<file path="src/rtl/dual_dsp19_mac_if.sv">
// Operand, control and result bundle for the dual 10x9 MAC slice.
// The master side drives operands and controls; the slave side returns z1/z2.
interface dual_dsp19_mac_if;
    logic [9:0]  a1;
    logic [9:0]  a2;
    logic [8:0]  b1;
    logic [8:0]  b2;
    logic [2:0]  feedback;
    logic        unsigned_a;
    logic        unsigned_b;
    logic        load_acc;
    logic        subtract;
    logic [4:0]  shift_right;
    logic        round;
    logic        saturate;
    logic [18:0] z1;
    logic [18:0] z2;

    modport master (
        output a1, a2, b1, b2, feedback, unsigned_a, unsigned_b,
               load_acc, subtract, shift_right, round, saturate,
        input  z1, z2
    );

    modport slave (
        input  a1, a2, b1, b2, feedback, unsigned_a, unsigned_b,
               load_acc, subtract, shift_right, round, saturate,
        output z1, z2
    );
endinterface

</file>
<file path="src/rtl/dual_dsp19_mac.sv">
// Fractured DSP slice: two lanes sharing one control set, each a 10x9
// multiplier feeding an optional 32-bit accumulator with a shift / round /
// saturate output stage producing a 19-bit result.
module dual_dsp19_mac #(
    parameter string      DSP_MODE     = "MULTIPLY_ACCUMULATE",
    parameter string      INPUT_REG_EN = "FALSE",
    parameter logic [9:0] COEFF1_0     = 10'h000,
    parameter logic [9:0] COEFF1_1     = 10'h000,
    parameter logic [9:0] COEFF1_2     = 10'h000,
    parameter logic [9:0] COEFF1_3     = 10'h000,
    parameter logic [9:0] COEFF2_0     = 10'h000,
    parameter logic [9:0] COEFF2_1     = 10'h000,
    parameter logic [9:0] COEFF2_2     = 10'h000,
    parameter logic [9:0] COEFF2_3     = 10'h000
) (
    input  logic             clk,
    input  logic             lreset,
    dual_dsp19_mac_if.slave  bus
);

    // The input register only exists when the accumulator does.
    localparam bit ACC_MODE_C = (DSP_MODE == "MULTIPLY_ACCUMULATE");
    localparam bit IN_REG_C   = ACC_MODE_C && (INPUT_REG_EN == "TRUE");

    // Lane 1 coefficient bank lookup.
    function automatic logic [9:0] coeff1_sel(input logic [1:0] sel);
        logic [9:0] c;
        case (sel)
            2'd0:    c = COEFF1_0;
            2'd1:    c = COEFF1_1;
            2'd2:    c = COEFF1_2;
            2'd3:    c = COEFF1_3;
            default: c = COEFF1_0;
        endcase
        return c;
    endfunction

    // Lane 2 coefficient bank lookup.
    function automatic logic [9:0] coeff2_sel(input logic [1:0] sel);
        logic [9:0] c;
        case (sel)
            2'd0:    c = COEFF2_0;
            2'd1:    c = COEFF2_1;
            2'd2:    c = COEFF2_2;
            2'd3:    c = COEFF2_3;
            default: c = COEFF2_0;
        endcase
        return c;
    endfunction

    // Operands are extended straight to 19 bits: the low 19 bits of that
    // product equal the low 19 bits of the 11x10 extended product.
    function automatic logic [18:0] mul19(input logic [9:0] a, input logic [8:0] b,
                                          input logic ua, input logic ub);
        logic [18:0] a_x;
        logic [18:0] b_x;
        a_x = ua ? {9'd0, a} : {{9{a[9]}}, a};
        b_x = ub ? {10'd0, b} : {{10{b[8]}}, b};
        return a_x * b_x;
    endfunction

    // Widen the 19-bit product for the accumulator.
    function automatic logic [31:0] ext32(input logic [18:0] p, input logic both_u);
        return both_u ? {13'd0, p} : {{13{p[18]}}, p};
    endfunction

    // Accumulator next value; restart uses zero as the base.
    function automatic logic [31:0] acc_next(input logic [31:0] acc, input logic [31:0] p,
                                             input logic load, input logic sub);
        logic [31:0] base;
        base = load ? acc : 32'd0;
        return sub ? (base - p) : (base + p);
    endfunction

    // Round, shift and optionally clamp the accumulator into 19 bits.
    function automatic logic [18:0] out_proc(input logic [31:0] acc, input logic both_u,
                                             input logic [4:0] sh, input logic rnd,
                                             input logic sat);
        logic [31:0] rnd_add;
        logic [31:0] sum;
        logic [31:0] r;
        logic [18:0] z;
        rnd_add = (rnd && (sh != 5'd0)) ? (32'd1 << (sh - 5'd1)) : 32'd0;
        sum     = acc + rnd_add;
        if (both_u) begin
            r = sum >> sh;
            if (sat && (r > 32'd524287)) begin
                z = 19'h7FFFF;
            end else begin
                z = r[18:0];
            end
        end else begin
            r = $unsigned($signed(sum) >>> sh);
            if (sat && ($signed(r) > 32'sd262143)) begin
                z = 19'h3FFFF;
            end else if (sat && ($signed(r) < -32'sd262144)) begin
                z = 19'h40000;
            end else begin
                z = r[18:0];
            end
        end
        return z;
    endfunction

    logic [9:0] a1_s;
    logic [9:0] a2_s;
    logic [8:0] b1_s;
    logic [8:0] b2_s;
    logic [2:0] feedback_s;
    logic       unsigned_a_s;
    logic       unsigned_b_s;
    logic       load_acc_s;
    logic       subtract_s;

    if (IN_REG_C) begin : g_in_reg
        logic [9:0] a1_r;
        logic [9:0] a2_r;
        logic [8:0] b1_r;
        logic [8:0] b2_r;
        logic [2:0] feedback_r;
        logic       unsigned_a_r;
        logic       unsigned_b_r;
        logic       load_acc_r;
        logic       subtract_r;

        // Input stage: capture operands and accumulator controls one edge early.
        always_ff @(posedge clk or posedge lreset) begin
            if (lreset) begin
                a1_r         <= 10'd0;
                a2_r         <= 10'd0;
                b1_r         <= 9'd0;
                b2_r         <= 9'd0;
                feedback_r   <= 3'd0;
                unsigned_a_r <= 1'b0;
                unsigned_b_r <= 1'b0;
                load_acc_r   <= 1'b0;
                subtract_r   <= 1'b0;
            end else begin
                a1_r         <= bus.a1;
                a2_r         <= bus.a2;
                b1_r         <= bus.b1;
                b2_r         <= bus.b2;
                feedback_r   <= bus.feedback;
                unsigned_a_r <= bus.unsigned_a;
                unsigned_b_r <= bus.unsigned_b;
                load_acc_r   <= bus.load_acc;
                subtract_r   <= bus.subtract;
            end
        end

        assign a1_s         = a1_r;
        assign a2_s         = a2_r;
        assign b1_s         = b1_r;
        assign b2_s         = b2_r;
        assign feedback_s   = feedback_r;
        assign unsigned_a_s = unsigned_a_r;
        assign unsigned_b_s = unsigned_b_r;
        assign load_acc_s   = load_acc_r;
        assign subtract_s   = subtract_r;
    end else begin : g_in_direct
        assign a1_s         = bus.a1;
        assign a2_s         = bus.a2;
        assign b1_s         = bus.b1;
        assign b2_s         = bus.b2;
        assign feedback_s   = bus.feedback;
        assign unsigned_a_s = bus.unsigned_a;
        assign unsigned_b_s = bus.unsigned_b;
        assign load_acc_s   = bus.load_acc;
        assign subtract_s   = bus.subtract;
    end

    logic [9:0]  a1_sel_s;
    logic [9:0]  a2_sel_s;
    logic [18:0] p1_s;
    logic [18:0] p2_s;
    logic        both_u_s;

    assign both_u_s = unsigned_a_s & unsigned_b_s;
    assign a1_sel_s = feedback_s[2] ? coeff1_sel(feedback_s[1:0]) : a1_s;
    assign a2_sel_s = feedback_s[2] ? coeff2_sel(feedback_s[1:0]) : a2_s;
    assign p1_s     = mul19(a1_sel_s, b1_s, unsigned_a_s, unsigned_b_s);
    assign p2_s     = mul19(a2_sel_s, b2_s, unsigned_a_s, unsigned_b_s);

    if (ACC_MODE_C) begin : g_acc
        logic [31:0] acc1_r;
        logic [31:0] acc2_r;

        // Per-lane accumulators; reset discards any partial sum.
        always_ff @(posedge clk or posedge lreset) begin
            if (lreset) begin
                acc1_r <= 32'd0;
                acc2_r <= 32'd0;
            end else begin
                acc1_r <= acc_next(acc1_r, ext32(p1_s, both_u_s), load_acc_s, subtract_s);
                acc2_r <= acc_next(acc2_r, ext32(p2_s, both_u_s), load_acc_s, subtract_s);
            end
        end

        // Shift/round/saturate stay live so their changes show up immediately.
        assign bus.z1 = out_proc(acc1_r, both_u_s, bus.shift_right, bus.round, bus.saturate);
        assign bus.z2 = out_proc(acc2_r, both_u_s, bus.shift_right, bus.round, bus.saturate);
    end else begin : g_mul
        assign bus.z1 = p1_s;
        assign bus.z2 = p2_s;
    end

endmodule

</file>
<file path="src/flat_wrapper.sv">
// flat-port wrapper written by rule: the top's interface ports become plain ports
module dual_dsp19_mac_flat 
#(
    parameter string      DSP_MODE     = "                   ",
    parameter string      INPUT_REG_EN = "     ",
    parameter logic [9:0] COEFF1_0     = 10'h000,
    parameter logic [9:0] COEFF1_1     = 10'h000,
    parameter logic [9:0] COEFF1_2     = 10'h000,
    parameter logic [9:0] COEFF1_3     = 10'h000,
    parameter logic [9:0] COEFF2_0     = 10'h000,
    parameter logic [9:0] COEFF2_1     = 10'h000,
    parameter logic [9:0] COEFF2_2     = 10'h000,
    parameter logic [9:0] COEFF2_3     = 10'h000
)
  (clk, lreset, bus_a1, bus_a2, bus_b1, bus_b2, bus_feedback, bus_unsigned_a, bus_unsigned_b, bus_load_acc, bus_subtract, bus_shift_right, bus_round, bus_saturate, bus_z1, bus_z2);
  dual_dsp19_mac_if bus_i ();
  input  logic clk;
  input  logic lreset;
  input wire logic [$bits(bus_i.a1)-1:0] bus_a1;
  input wire logic [$bits(bus_i.a2)-1:0] bus_a2;
  input wire logic [$bits(bus_i.b1)-1:0] bus_b1;
  input wire logic [$bits(bus_i.b2)-1:0] bus_b2;
  input wire logic [$bits(bus_i.feedback)-1:0] bus_feedback;
  input wire logic [$bits(bus_i.unsigned_a)-1:0] bus_unsigned_a;
  input wire logic [$bits(bus_i.unsigned_b)-1:0] bus_unsigned_b;
  input wire logic [$bits(bus_i.load_acc)-1:0] bus_load_acc;
  input wire logic [$bits(bus_i.subtract)-1:0] bus_subtract;
  input wire logic [$bits(bus_i.shift_right)-1:0] bus_shift_right;
  input wire logic [$bits(bus_i.round)-1:0] bus_round;
  input wire logic [$bits(bus_i.saturate)-1:0] bus_saturate;
  output wire logic [$bits(bus_i.z1)-1:0] bus_z1;
  output wire logic [$bits(bus_i.z2)-1:0] bus_z2;
  assign bus_i.a1 = bus_a1;
  assign bus_i.a2 = bus_a2;
  assign bus_i.b1 = bus_b1;
  assign bus_i.b2 = bus_b2;
  assign bus_i.feedback = bus_feedback;
  assign bus_i.unsigned_a = bus_unsigned_a;
  assign bus_i.unsigned_b = bus_unsigned_b;
  assign bus_i.load_acc = bus_load_acc;
  assign bus_i.subtract = bus_subtract;
  assign bus_i.shift_right = bus_shift_right;
  assign bus_i.round = bus_round;
  assign bus_i.saturate = bus_saturate;
  assign bus_z1 = bus_i.z1;
  assign bus_z2 = bus_i.z2;
  dual_dsp19_mac #(.DSP_MODE(DSP_MODE), .INPUT_REG_EN(INPUT_REG_EN), .COEFF1_0(COEFF1_0), .COEFF1_1(COEFF1_1), .COEFF1_2(COEFF1_2), .COEFF1_3(COEFF1_3), .COEFF2_0(COEFF2_0), .COEFF2_1(COEFF2_1), .COEFF2_2(COEFF2_2), .COEFF2_3(COEFF2_3)) u_core (.clk(clk), .lreset(lreset), .bus(bus_i));
endmodule
</file>
<file path="config.mk">
export PLATFORM = ihp-sg13g2
export DESIGN_NAME = dual_dsp19_mac_flat
export DESIGN_NICKNAME = d
export VERILOG_FILES = /design/src/rtl/dual_dsp19_mac_if.sv /design/src/rtl/dual_dsp19_mac.sv /design/src/flat_wrapper.sv
export SDC_FILE = /design/constraint.sdc
export NUM_CORES = 1
export LEC_CHECK = 0
export BUFFER_PORTS_ARGS = -buffer_cell sg13g2_buf_2
export CORE_MARGIN = 20
export CORE_UTILIZATION = 30
export DETAILED_ROUTE_END_ITERATION = 7
export GPL_ROUTABILITY_DRIVEN = 1
export PLACE_DENSITY_LB_ADDON = 0.15
export SYNTH_ARGS = -nofsm -noshare
export SYNTH_HDL_FRONTEND = slang
export SYNTH_SLANG_ARGS = --single-unit
</file>
<file path="constraint.sdc">
create_clock -name vclk -period 16.6
set_clock_uncertainty 0.1 [all_clocks]
set_input_delay 4.98 -clock vclk [all_inputs]
set_output_delay 4.98 -clock vclk [all_outputs]
set_load 0.02 [all_outputs]
</file>
==> out/qor.json, run 1 <==
{
  "sta": {
    "finalMaxSlewViolations": 0,
    "finalWorstPathRequiredPeriod_ns": 14.22,
    "tightest_pin_transition_ns": 0.452,
    "worst_slew_margin_rel_pct": 82.0,
    "grt_setup_unrepaired": "false",
    "report.final.setup_viol": 0,
    "fmax_mhz": 70.3,
    "drv_fanout": 0,
    "hold_viol_final": 0,
    "timing.final.crit_share_pct": 85.7,
    "fin_setup_tns_ns": 0
  },
  "power_and_ir_drop": {
    "p_comb_mw": 0.519,
    "power.share.sequential_pct": 0,
    "pwr-share-comb_pct": 99.3,
    "p_leak_nw": 4190,
    "switching_share_pct": 58.6,
    "maxPowerGroup": "combinational logic",
    "p_int_mw": 0.212,
    "power.ir.vdd_worst_mv": 0.429,
    "power_density_nw_per_um2": 19.7,
    "seq_cell_power_mw": 0,
    "switching_power_mw": 0.307
  },
  "synthesis": {
    "synth_comb_area_leader": "simple AND/OR/NAND/NOR gates",
    "post_synthesis_mean_instance_area_um2": 10.6,
    "ys_seq_area_share_pct": 0,
    "yosys.area_share.xor_xnor_pct": 24.0,
    "muxShareOfSynthArea_pct": 2.23,
    "syn-cell-area_um2": 28500,
    "synth-compound-area-share_pct": 22.5,
    "synth_simple_gate_area_share_pct": 35.8,
    "synth.net_count": 2735,
    "yosys_warnings": 0,
    "synth_cell_type_count": 40,
    "syn-instance-count": 2681
  },
  "routing": {
    "detail_route.wl_per_cell_um": 28.3,
    "drt_iter0_drc": 869,
    "detail-route-antenna-nets": 0,
    "detailedRoute.firstPassIterationCount": 5,
    "vias": 17200,
    "viasPerCell": 6.54,
    "wirelength_um": 74500,
    "drc": 0
  },
  "critical_path": {
    "cp_data_arrival_time_ns": 9.14,
    "worstSetupPathType": "in2out",
    "worstPathMaxFanout": 8,
    "worstSetupEndpointType": "output port",
    "timing.critical_path.from_type": "input pin",
    "crit_required_ns": 11.52,
    "critical_path.startpoint": "bus_feedback[2]"
  },
  "global_route": {
    "grt_pass1_vias": 17000,
    "global_route.usage.total_pct": 7.62,
    "grt_antenna_before_repair": 0,
    "global_route_wire_length_before_repair_um": 112000,
    "pin_count_of_the_biggest_net_entering_global_routing": 9,
    "overflow": 0
  },
  "run_status": {
    "status": "complete, no violations"
  },
  "floorplan": {
    "num_tap_cells": 0,
    "floorplan.die.width_um": 348,
    "core-area_um2": 93000,
    "dieHeight_um": 348,
    "num_io_pins": 92,
    "floorplan.die_area_um2": 121000,
    "placement_rows": 80,
    "start_util_pct": 30.6
  },
  "cts": {
    "cts_resized": 0,
    "cts.repair_timing.setup_buffer_count": 0,
    "cts.hold.buffers_added": 0
  },
  "finish": {
    "filler_cell_count": 6754,
    "synthToLayoutAreaGrowth_pct": -7.00,
    "post_layout_nonfiller_instances": 2636,
    "sequential_standard_cell_area_um2": 0,
    "num_antenna_cells": 0,
    "n_sequential_cell": 0,
    "n_clock_buffer": 0,
    "fin_util_pct": 28.5,
    "fin_nets": 2692,
    "final_layout_size_suffix_gt1_share_pct": 4.70
  },
  "place": {
    "place_hpwl_um": 64100,
    "port_buffers": 79,
    "placedCellCount": 2636,
    "place_congestion": 0.498
  },
  "min_path": {
    "worst_hold_path_stage_count": 4,
    "worstHoldEndpoint": "bus_z1[0]",
    "hp-class": "in2out",
    "hold_start": "bus_b1[0]"
  },
  "flow_run": {
    "cap_viol_max_count": 0
  }
}
==> power by group through the flow <==
stage                     logic [mW]  registers (mW)  clock network [mW]
after floorplan                0.422               0                   0
after detailed placement       0.525               0                   0
after global placement         0.518               0                   0
after global routing           0.576               0                   0
after CTS                      0.527               0                   0
==> through the flow <==
stage | hold slack [ns] | instance area [um2] | total power [mW] | setup WS, ns
global route | 10.40 | 26500 | 0.576 | 2.01
floorplan | 10.12 | 28500 | 0.422 | 3.90
CTS | 10.36 | 26500 | 0.527 | 2.41
global placement | 10.36 | 26500 | 0.518 | 2.48
finish | 10.35 | 26500 | 0.523 | 2.38
detailed placement | 10.36 | 26500 | 0.525 | 2.42
==> how the worst max path moves through the flow <==
| stage | to | slack [ns] |
|---|---|---|
| after detailed placement | bus_z2[18] | 2.42 |
| after floorplan | bus_z2[18] | 3.90 |
| after global placement | bus_z2[18] | 2.48 |
| after CTS | bus_z2[18] | 2.41 |
| final | bus_z2[18] | 2.38 |
| after global routing | bus_z2[18] | 2.01 |
==> logic make-up (layout without fill, tap and decap cells) <==
logic type      Yosys count  after routing
xor+xnor                472            472
compound gates          630            630
buf+inv                 365            320
mux                      35             35
simple gates           1179           1179
==> synth_stat cells, types with 42 or more instances <==
cell        n  area [um2]
a21o_1     51         648
a21oi_1   194        1760
a221oi_1   57         827
a22oi_1    87         944
and2_1     72         653
buf_1     130         943
buf_2      84         762
buf_4      42         610
buf_8      48        1130
inv_1      42         229
nand2_1   361        2620
nand2b_1   85         771
nand3_1    78         708
nand4_1    46         501
nor2_1    228        1650
nor2b_1    67         608
nor3_1     68         617
o21ai_1   232        2100
xnor2_1   349        5070
xor2_1    123        1790
==> critical path, stage by stage <==
cell	delay, ns
buf_2	0.13
buf_1	0.20
buf_1	0.17
buf_1	0.26
nor2b_1	0.21
buf_1	0.17
o21ai_1	0.21
a21oi_1	0.22
and4_1	0.15
nor4_1	0.24
nor4_1	0.08
or4_1	0.26
xor2_1	0.13
xnor2_1	0.28
xnor2_1	0.27
o21ai_1	0.14
nand2_1	0.08
a21oi_2	0.09
o21ai_1	0.07
a22oi_1	0.28
a21oi_2	0.14
o21ai_1	0.13
xnor2_1	0.11
buf_2	0.11
==> metal layers <==
| metal | part of all wire [%] | vias to the layer above | routed length, um | global-route usage (%) |
|---|---|---|---|---|
| Metal5 | 0.019 | - | 14 | 0 |
| Metal4 | 3.1 | 3 | 2320 | 0.132 |
| Metal3 | 48 | 382 | 35900 | 13.5 |
| Metal2 | 49 | 7962 | 36200 | 17.1 |
| Metal1 | - | 8893 | - | - |
==> layout make-up <==
type	instances	area (um2)	share of cell area (%)
Multi-Input combinational cell	2316	24100	91.0
Timing Repair Buffer	274	2130	8.04
Inverter	46	261	0.986
==> layout by cell type (no fill, tap or decap), types with 51 or more instances in the layout <==
cell	instances
buf_2	79
o21ai_1	232
nor2_1	228
nor3_1	68
a22oi_1	87
a21o_1	51
buf_1	195
nand2b_1	85
xor2_1	123
xnor2_1	349
nand2_1	361
a21oi_1	194
nor2b_1	67
nand3_1	78
and2_1	72
a221oi_1	57
(Power assumes the default switching activity.)
==> run 2, diff against run 1 <==
- clock period: 16.6 -> 17.65 ns (I/O delays scaled with it)
==> run 2 against run 1 <==
Effect of this change: setup slack improved by 0.48 ns; critical path depth unchanged; via count increased by 0.21%; final area unchanged; combinational power decreased by 5.8%; hold slack improved by 0.63 ns; global-route usage about the same; routed wire length about the same; utilization unchanged; total power decreased by 5.8%; non-clock buffer count unchanged; first-iteration DRC count decreased by 3.5%.
==> out/qor.json, run 2 (same netlist as run 1, synthesis figures left out) <==
{
  "finish": {
    "n_clock_buffer": {"value": 0, "change": "unchanged"},
    "most_frequent_cells_in_the_layout": {"value": "nand2_1 (361), xnor2_1 (349), o21ai_1 (232), nor2_1 (228), buf_1 (195)", "change": "unchanged"},
    "synthToLayoutAreaGrowth": {"value": -7.00, "unit": "%", "change": "unchanged"},
    "final_common_cell": {"value": "nand2_1", "change": "unchanged"},
    "num_antenna_cells": {"value": 0, "change": "unchanged"},
    "filler_cell_count": {"value": 6767, "change": "was 6754"},
    "sequential_standard_cell_area": {"value": 0, "unit": "um2", "change": "unchanged"},
    "final_layout_size_suffix_gt1_share": {"value": 4.70, "unit": "%", "change": "unchanged"},
    "n_sequential_cell": {"value": 0, "change": "unchanged"},
    "final_design_area_no_fill": {"value": 26500, "unit": "um2", "change": "unchanged"},
    "fin_nets": {"value": 2692, "change": "unchanged"}
  },
  "critical_path": {
    "top_delay_family_on_crit_path": {"value": "compound AO/OA/AOI/OAI gates", "change": "unchanged"},
    "worstSetupEndpointType": {"value": "output port", "change": "unchanged"},
    "crit_required": {"value": 12.25, "unit": "ns", "change": "was 11.52 ns"},
    "critical-path-slowest-cell": {"value": "nor4_1", "change": "was xnor2_1"},
    "worstPathMaxFanout": {"value": 8, "change": "unchanged"},
    "timing.critical_path.from_type": {"value": "input pin", "change": "unchanged"},
    "cp_slowest_stage_delay": {"value": 0.27, "unit": "ns", "change": "was 0.28 ns"},
    "critical_path_buf_inv_count": {"value": 6, "change": "unchanged"},
    "cp_data_arrival_time": {"value": 9.39, "unit": "ns", "change": "was 9.14 ns"},
    "critical_path.cell_chain": {"value": "buf_2 > buf_1 > buf_1 > buf_1 > nor2b_1 > buf_1 > o21ai_1 > a21oi_1 > and4_1 > nor4_1 > nor4_1 > or4_1 > xor2_1 > xnor2_1 > xnor2_1 > o21ai_1 > nand2_1 > a21oi_2 > o21ai_1 > a22oi_1 > a21oi_2 > o21ai_1 > xnor2_1 > buf_2", "change": "unchanged"},
    "critical_path.startpoint": {"value": "bus_feedback[2]", "change": "unchanged"},
    "worstSetupPathType": {"value": "in2out", "change": "unchanged"}
  },
  "floorplan": {
    "start_util": {"value": 30.6, "unit": "%", "change": "unchanged"},
    "floorplan.die_area": {"value": 121000, "unit": "um2", "change": "unchanged"},
    "floorplan.die.width": {"value": 348, "unit": "um", "change": "unchanged"},
    "core-area": {"value": 93000, "unit": "um2", "change": "unchanged"},
    "placement_rows": {"value": 80, "change": "unchanged"},
    "dieHeight": {"value": 348, "unit": "um", "change": "unchanged"},
    "num_io_pins": {"value": 92, "change": "unchanged"},
    "num_tap_cells": {"value": 0, "change": "unchanged"}
  },
  "global_route": {
    "globalRoute.busiestLayer": {"value": "Metal2", "change": "unchanged"},
    "global_route.usage.total": {"value": 7.64, "unit": "%", "change": "was 7.62%"},
    "pin_count_of_the_biggest_net_entering_global_routing": {"value": 9, "change": "unchanged"},
    "overflow": {"value": 0, "change": "unchanged"},
    "grt_pass1_vias": {"value": 17000, "change": "about the same"},
    "grt_antenna_before_repair": {"value": 0, "change": "unchanged"},
    "global_route_wire_length_before_repair": {"value": 113000, "unit": "um", "change": "was 112000 um"},
    "groute.layer.metal2.usage": {"value": 17.1, "unit": "%", "change": "about the same"},
    "grtUsagemetal4": {"value": 0.233, "unit": "%", "change": "was 0.132%"},
    "metal3_usage": {"value": 13.5, "unit": "%", "change": "about the same"}
  },
  "sta": {
    "fin_setup_tns": {"value": 0, "unit": "ns", "change": "unchanged"},
    "report.final.setup_viol": {"value": 0, "change": "unchanged"},
    "fmax_mhz": 67.6,
    "hold_viol_final": {"value": 0, "change": "unchanged"},
    "grt_setup_unrepaired": {"value": "false", "change": "unchanged"},
    "tightest_pin_transition": {"value": 0.490, "unit": "ns", "change": "was 0.452 ns"},
    "finalWorstPathRequiredPeriod_ns": 14.79,
    "drv_fanout": {"value": 0, "change": "unchanged"},
    "finalMaxSlewViolations": {"value": 0, "change": "unchanged"},
    "worst_slew_margin_rel": {"value": 80.5, "unit": "%", "change": "was 82.0%"},
    "timing.final.crit_share_pct": 83.8
  },
  "power_and_ir_drop": {
    "power.ir.vdd_worst": {"value": 0.626, "unit": "mV", "change": "was 0.429 mV"},
    "switching_share": {"value": 58.6, "unit": "%", "change": "about the same"},
    "p_int": {"value": 0.200, "unit": "mW", "change": "was 0.212 mW"},
    "power_density": {"value": 18.6, "unit": "nW/um2", "change": "was 19.7 nW/um2"},
    "switching_power": {"value": 0.289, "unit": "mW", "change": "was 0.307 mW"},
    "pwr-share-comb": {"value": 99.2, "unit": "%", "change": "was 99.3%"},
    "p_leak": {"value": 4180, "unit": "nW", "change": "was 4190 nW"},
    "maxPowerGroup": {"value": "combinational logic", "change": "unchanged"},
    "power.share.sequential": {"value": 0, "unit": "%", "change": "about the same"},
    "p_comb": {"value": 0.489, "unit": "mW", "change": "was 0.519 mW"},
    "seq_cell_power_mw": 0
  },
  "routing": {
    "drt_iter0_drc": {"value": 839, "change": "was 869"},
    "drc": {"value": 0, "change": "unchanged"},
    "detailedRoute.firstPassIterationCount": {"value": 5, "change": "unchanged"},
    "wirelength": {"value": 74600, "unit": "um", "change": "was 74500 um"},
    "vias": {"value": 17300, "change": "was 17200"},
    "viasPerCell": {"value": 6.55, "change": "was 6.54"},
    "detail-route-antenna-nets": {"value": 0, "change": "unchanged"},
    "detail_route.wl_per_cell": {"value": 28.3, "unit": "um", "change": "about the same"}
  },
  "min_path": {
    "hold_start": {"value": "bus_b1[0]", "change": "unchanged"},
    "hp-class": {"value": "in2out", "change": "unchanged"}
  },
  "place": {
    "place_congestion": {"value": 0.496, "change": "was 0.498"},
    "port_buffers": {"value": 79, "change": "unchanged"},
    "postPlaceCellArea": {"value": 26500, "unit": "um2", "change": "unchanged"},
    "place_hpwl": {"value": 64200, "unit": "um", "change": "was 64100 um"}
  },
  "cts": {
    "cts.repair_timing.setup_buffer_count": {"value": 0, "change": "unchanged"},
    "cts.hold.buffers_added": {"value": 0, "change": "unchanged"},
    "cts_resized": {"value": 0, "change": "unchanged"}
  },
  "run_status": {
    "status": {"value": "complete, no violations", "change": "unchanged"}
  },
  "flow_run": {
    "cap_viol_max_count": {"value": 0, "change": "unchanged"}
  }
}
-- run 2: final cells by class --
type / instances / area, um2 / share of cell area [%]
multi-input cells: 2316 / 24100 / 91.0
repair buffers: 274 / 2130 / 8.04
inverters: 46 / 261 / 0.986
-- run 2: power by group through the flow --
stage / clock, mW / sequential [mW] / combinational [mW]
3_3_place_gp: 0 / 0 / 0.487
5_1_grt: 0 / 0 / 0.542
4_1_cts: 0 / 0 / 0.495
2_1_floorplan: 0 / 0 / 0.397
3_5_place_dp: 0 / 0 / 0.493
-- run 2: layer usage --
layer	vias to the layer above	wire (um)
Metal4	8	2380
Metal5	-	40
Metal1	8890	-
Metal3	362	35700
Metal2	8017	36400
-- run 2: worst min-delay path: stages --
cell and delay [ns]:
buf_2 0.11, buf_1 0.16, and2_1 0.11, buf_2 0.10
-- run 2: final timing paths --
path	depth (start not counted)	slack (ns)	end
max	24	2.86	bus_z2[18]
min	4	10.98	bus_z1[0]
-- run 2: per-stage QoR --
step | hold slack (ns) | power (mW) | utilization, % | setup WS [ns] | instances
floorplan | 10.75 | 0.397 | - | 4.32 | 2681
detailed placement | 10.99 | 0.493 | 28.5 | 2.86 | 2636
finish | 10.98 | 0.493 | 28.5 | 2.86 | 2636
CTS | 10.99 | 0.495 | 28.5 | 2.85 | 2636
global placement | 10.98 | 0.487 | 28.5 | 2.92 | 2636
global route | 11.02 | 0.542 | 28.5 | 2.43 | 2636
==> run 3, diff against run 2 <==
- clock period: 17.65 -> 14.8 ns (I/O delays scaled with it)
==> run 3 against run 2 <==
Effect of this change: setup slack got worse by 0.92 ns; utilization barely moved; clock-buffer cell count did not move; hold slack got worse by 1.7 ns; critical path depth did not move; total power rose by 19%; non-clock buffer count fell by 1; final area barely moved; routed wire length rose by 0.25%; die area did not move; via count barely moved; final cell count barely moved; largest cell class unchanged.
==> out/qor.json, run 3 (same netlist as run 1, synthesis figures left out) <==
{
  "routing": {
    "route.metal3.wl": {"value": 36200, "unit": "um", "change": "was 35700 um"},
    "detail-route-antenna-nets": {"value": 0, "change": "unchanged"},
    "wirelength": {"value": 74700, "unit": "um", "change": "was 74600 um"},
    "route.metal4.wl": {"value": 2230, "unit": "um", "change": "was 2380 um"},
    "viasPerCell": {"value": 6.56, "change": "was 6.55"},
    "drt_iter0_drc": {"value": 800, "change": "was 839"},
    "detailedRoute.firstPassIterationCount": {"value": 5, "change": "unchanged"},
    "detail_route.wl_per_cell": {"value": 28.4, "unit": "um", "change": "was 28.3 um"},
    "wl_metal2": {"value": 36300, "unit": "um", "change": "was 36400 um"},
    "drc": {"value": 0, "change": "unchanged"},
    "vias": {"value": 17300, "change": "about the same"},
    "dr.max_layer_used": {"value": "Metal5", "change": "unchanged"}
  },
  "power_and_ir_drop": {
    "pwr-share-comb": {"value": 99.3, "unit": "%", "change": "was 99.2%"},
    "power.ir.vdd_worst": {"value": 2.43, "unit": "mV", "change": "was 0.626 mV"},
    "p_comb": {"value": 0.581, "unit": "mW", "change": "was 0.489 mW"},
    "p_int": {"value": 0.238, "unit": "mW", "change": "was 0.200 mW"},
    "seq_cell_power_mw": 0,
    "power.share.sequential": {"value": 0, "unit": "%", "change": "about the same"},
    "power_density": {"value": 22.1, "unit": "nW/um2", "change": "was 18.6 nW/um2"},
    "switching_share": {"value": 58.6, "unit": "%", "change": "about the same"},
    "maxPowerGroup": {"value": "combinational logic", "change": "unchanged"},
    "switching_power": {"value": 0.343, "unit": "mW", "change": "was 0.289 mW"},
    "p_leak": {"value": 4190, "unit": "nW", "change": "was 4180 nW"}
  },
  "global_route": {
    "grt_pass1_vias": {"value": 17100, "change": "was 17000"},
    "pin_count_of_the_biggest_net_entering_global_routing": {"value": 9, "change": "unchanged"},
    "grt_antenna_before_repair": {"value": 0, "change": "unchanged"},
    "global_route_wire_length_before_repair": {"value": 113000, "unit": "um", "change": "about the same"},
    "global_route.usage.total": {"value": 7.67, "unit": "%", "change": "was 7.64%"},
    "overflow": {"value": 0, "change": "unchanged"}
  },
  "finish": {
    "most_frequent_cells_in_the_layout": {"value": "nand2_1 (361), xnor2_1 (349), o21ai_1 (232), nor2_1 (228)", "change": "was nand2_1 (361), xnor2_1 (349), o21ai_1 (232), nor2_1 (228), buf_1 (195)"},
    "final_design_area_no_fill": {"value": 26500, "unit": "um2", "change": "about the same"},
    "fin_nets": {"value": 2691, "change": "was 2692"},
    "final_common_cell": {"value": "nand2_1", "change": "unchanged"},
    "final_layout_size_suffix_gt1_share": {"value": 4.71, "unit": "%", "change": "was 4.70%"},
    "fin_util": {"value": 28.5, "unit": "%", "change": "about the same"},
    "n_sequential_cell": {"value": 0, "change": "unchanged"},
    "num_antenna_cells": {"value": 0, "change": "unchanged"},
    "n_clock_buffer": {"value": 0, "change": "unchanged"},
    "sequential_standard_cell_area": {"value": 0, "unit": "um2", "change": "unchanged"},
    "synthToLayoutAreaGrowth": {"value": -7.03, "unit": "%", "change": "was -7.00%"}
  },
  "sta": {
    "hold_viol_final": {"value": 0, "change": "unchanged"},
    "report.final.setup_viol": {"value": 0, "change": "unchanged"},
    "timing.final.crit_share_pct": 86.9,
    "grt_setup_unrepaired": {"value": "false", "change": "unchanged"},
    "worst_slew_margin_rel": {"value": 81.5, "unit": "%", "change": "was 80.5%"},
    "tightest_pin_transition": {"value": 0.463, "unit": "ns", "change": "was 0.490 ns"},
    "finalMaxSlewViolations": {"value": 0, "change": "unchanged"},
    "drv_fanout": {"value": 0, "change": "unchanged"},
    "fin_setup_tns": {"value": 0, "unit": "ns", "change": "unchanged"},
    "fmax_mhz": 77.7,
    "finalWorstPathRequiredPeriod_ns": 12.86
  },
  "floorplan": {
    "start_util": {"value": 30.6, "unit": "%", "change": "unchanged"},
    "core-area": {"value": 93000, "unit": "um2", "change": "unchanged"},
    "floorplan.die_area": {"value": 121000, "unit": "um2", "change": "unchanged"},
    "placement_rows": {"value": 80, "change": "unchanged"},
    "num_tap_cells": {"value": 0, "change": "unchanged"},
    "floorplan.die.width": {"value": 348, "unit": "um", "change": "unchanged"},
    "dieHeight": {"value": 348, "unit": "um", "change": "unchanged"},
    "num_io_pins": {"value": 92, "change": "unchanged"}
  },
  "critical_path": {
    "critical-path-top-cell-by-count": "buf_1",
    "timing.critical_path.from_type": {"value": "input pin", "change": "unchanged"},
    "worstPathMaxFanout": {"value": 8, "change": "unchanged"},
    "crit_required": {"value": 10.26, "unit": "ns", "change": "was 12.25 ns"},
    "critical-path-slowest-cell": {"value": "xor2_1", "change": "was nor4_1"},
    "worstSetupPathType": {"value": "in2out", "change": "unchanged"},
    "critPathCapture": {"value": "bus_z2[18]", "change": "unchanged"},
    "worstSetupEndpointType": {"value": "output port", "change": "unchanged"},
    "cp_data_arrival_time": {"value": 8.32, "unit": "ns", "change": "was 9.39 ns"},
    "cp_slowest_stage_delay": {"value": 0.28, "unit": "ns", "change": "was 0.27 ns"},
    "critical_path.startpoint": {"value": "bus_feedback[2]", "change": "unchanged"},
    "critical_path.cell_chain": {"value": "buf_2 > buf_1 > buf_1 > inv_2 > buf_1 > nand2_1 > buf_1 > nor2_1 > a221oi_1 > xor2_1 > nor4_1 > or4_1 > xor2_1 > xnor2_1 > xnor2_1 > o21ai_1 > nand2_1 > a21oi_2 > o21ai_1 > a22oi_1 > a21oi_2 > o21ai_1 > xnor2_1 > buf_2", "change": "was buf_2 > buf_1 > buf_1 > buf_1 > nor2b_1 > buf_1 > o21ai_1 > a21oi_1 > and4_1 > nor4_1 > nor4_1 > or4_1 > xor2_1 > xnor2_1 > xnor2_1 > o21ai_1 > nand2_1 > a21oi_2 > o21ai_1 > a22oi_1 > a21oi_2 > o21ai_1 > xnor2_1 > buf_2"}
  },
  "cts": {
    "cts_resized": {"value": 0, "change": "unchanged"},
    "cts.hold.buffers_added": {"value": 0, "change": "unchanged"},
    "cts.repair_timing.setup_buffer_count": {"value": 0, "change": "unchanged"}
  },
  "run_status": {
    "status": {"value": "complete, no violations", "change": "unchanged"}
  },
  "place": {
    "postPlaceCellArea": {"value": 26500, "unit": "um2", "change": "about the same"},
    "place_hpwl": {"value": 64000, "unit": "um", "change": "was 64200 um"},
    "place_congestion": {"value": 0.491, "change": "was 0.496"},
    "port_buffers": {"value": 79, "change": "unchanged"}
  },
  "flow_run": {
    "cap_viol_max_count": {"value": 0, "change": "unchanged"}
  },
  "min_path": {
    "hp-class": {"value": "in2out", "change": "unchanged"}
  }
}
## run 3: changes by cell type in the layout (fill, tap and decap cells not counted), sizes merged
cell and change:
buf -1
## run 3: metal layers
metal / vias up / track usage (%)
Metal5: - / 0
Metal4: 3 / 0.132
Metal3: 348 / 13.7
Metal2: 8043 / 17.2
Metal1: 8889 / -
## run 3: stage by stage
step	hold slack [ns]	cells	setup slack, ns	power [mW]
2_1_floorplan	9.04	2681	3.18	0.473
3_3_place_gp	9.27	2635	1.88	0.581
3_5_place_dp	9.28	2635	1.82	0.588
4_1_cts	9.28	2635	1.81	0.590
5_1_grt	9.31	2635	1.48	0.645
6_report	9.27	2635	1.94	0.585
## run 3: worst min path at each step
stage	startpoint	slack, ns	cells past startpoint	end
after floorplan	bus_a1[0]	9.04	3	bus_z1[0]
after global placement	bus_b1[0]	9.27	4	bus_z1[0]
after detailed placement	bus_b1[0]	9.28	4	bus_z1[0]
after CTS	bus_b1[0]	9.28	4	bus_z1[0]
after global routing	bus_b1[0]	9.31	4	bus_z1[0]
final	bus_b1[0]	9.27	4	bus_z1[0]
## run 3: final cells by class
class,instances,area [um2]
Fill cell,6737,66500
Inverter,46,261
Multi-Input combinational cell,2316,24100
Timing Repair Buffer,273,2120
## run 3: worst max-delay path: cells and delay by family
kind	cells	cell delay [ns]
XOR/XNOR	5	1.01
AND/OR/NAND/NOR	5	0.75
AO/OA/AOI/OAI	7	1.02
buffers and inverters	7	1.08
## run 3: power groups by stage
stage                     clock network [mW]  logic (mW)  registers, mW
after floorplan                            0       0.473              0
after global placement                     0       0.581              0
after detailed placement                   0       0.588              0
after CTS                                  0       0.590              0
after global routing                       0       0.645              0
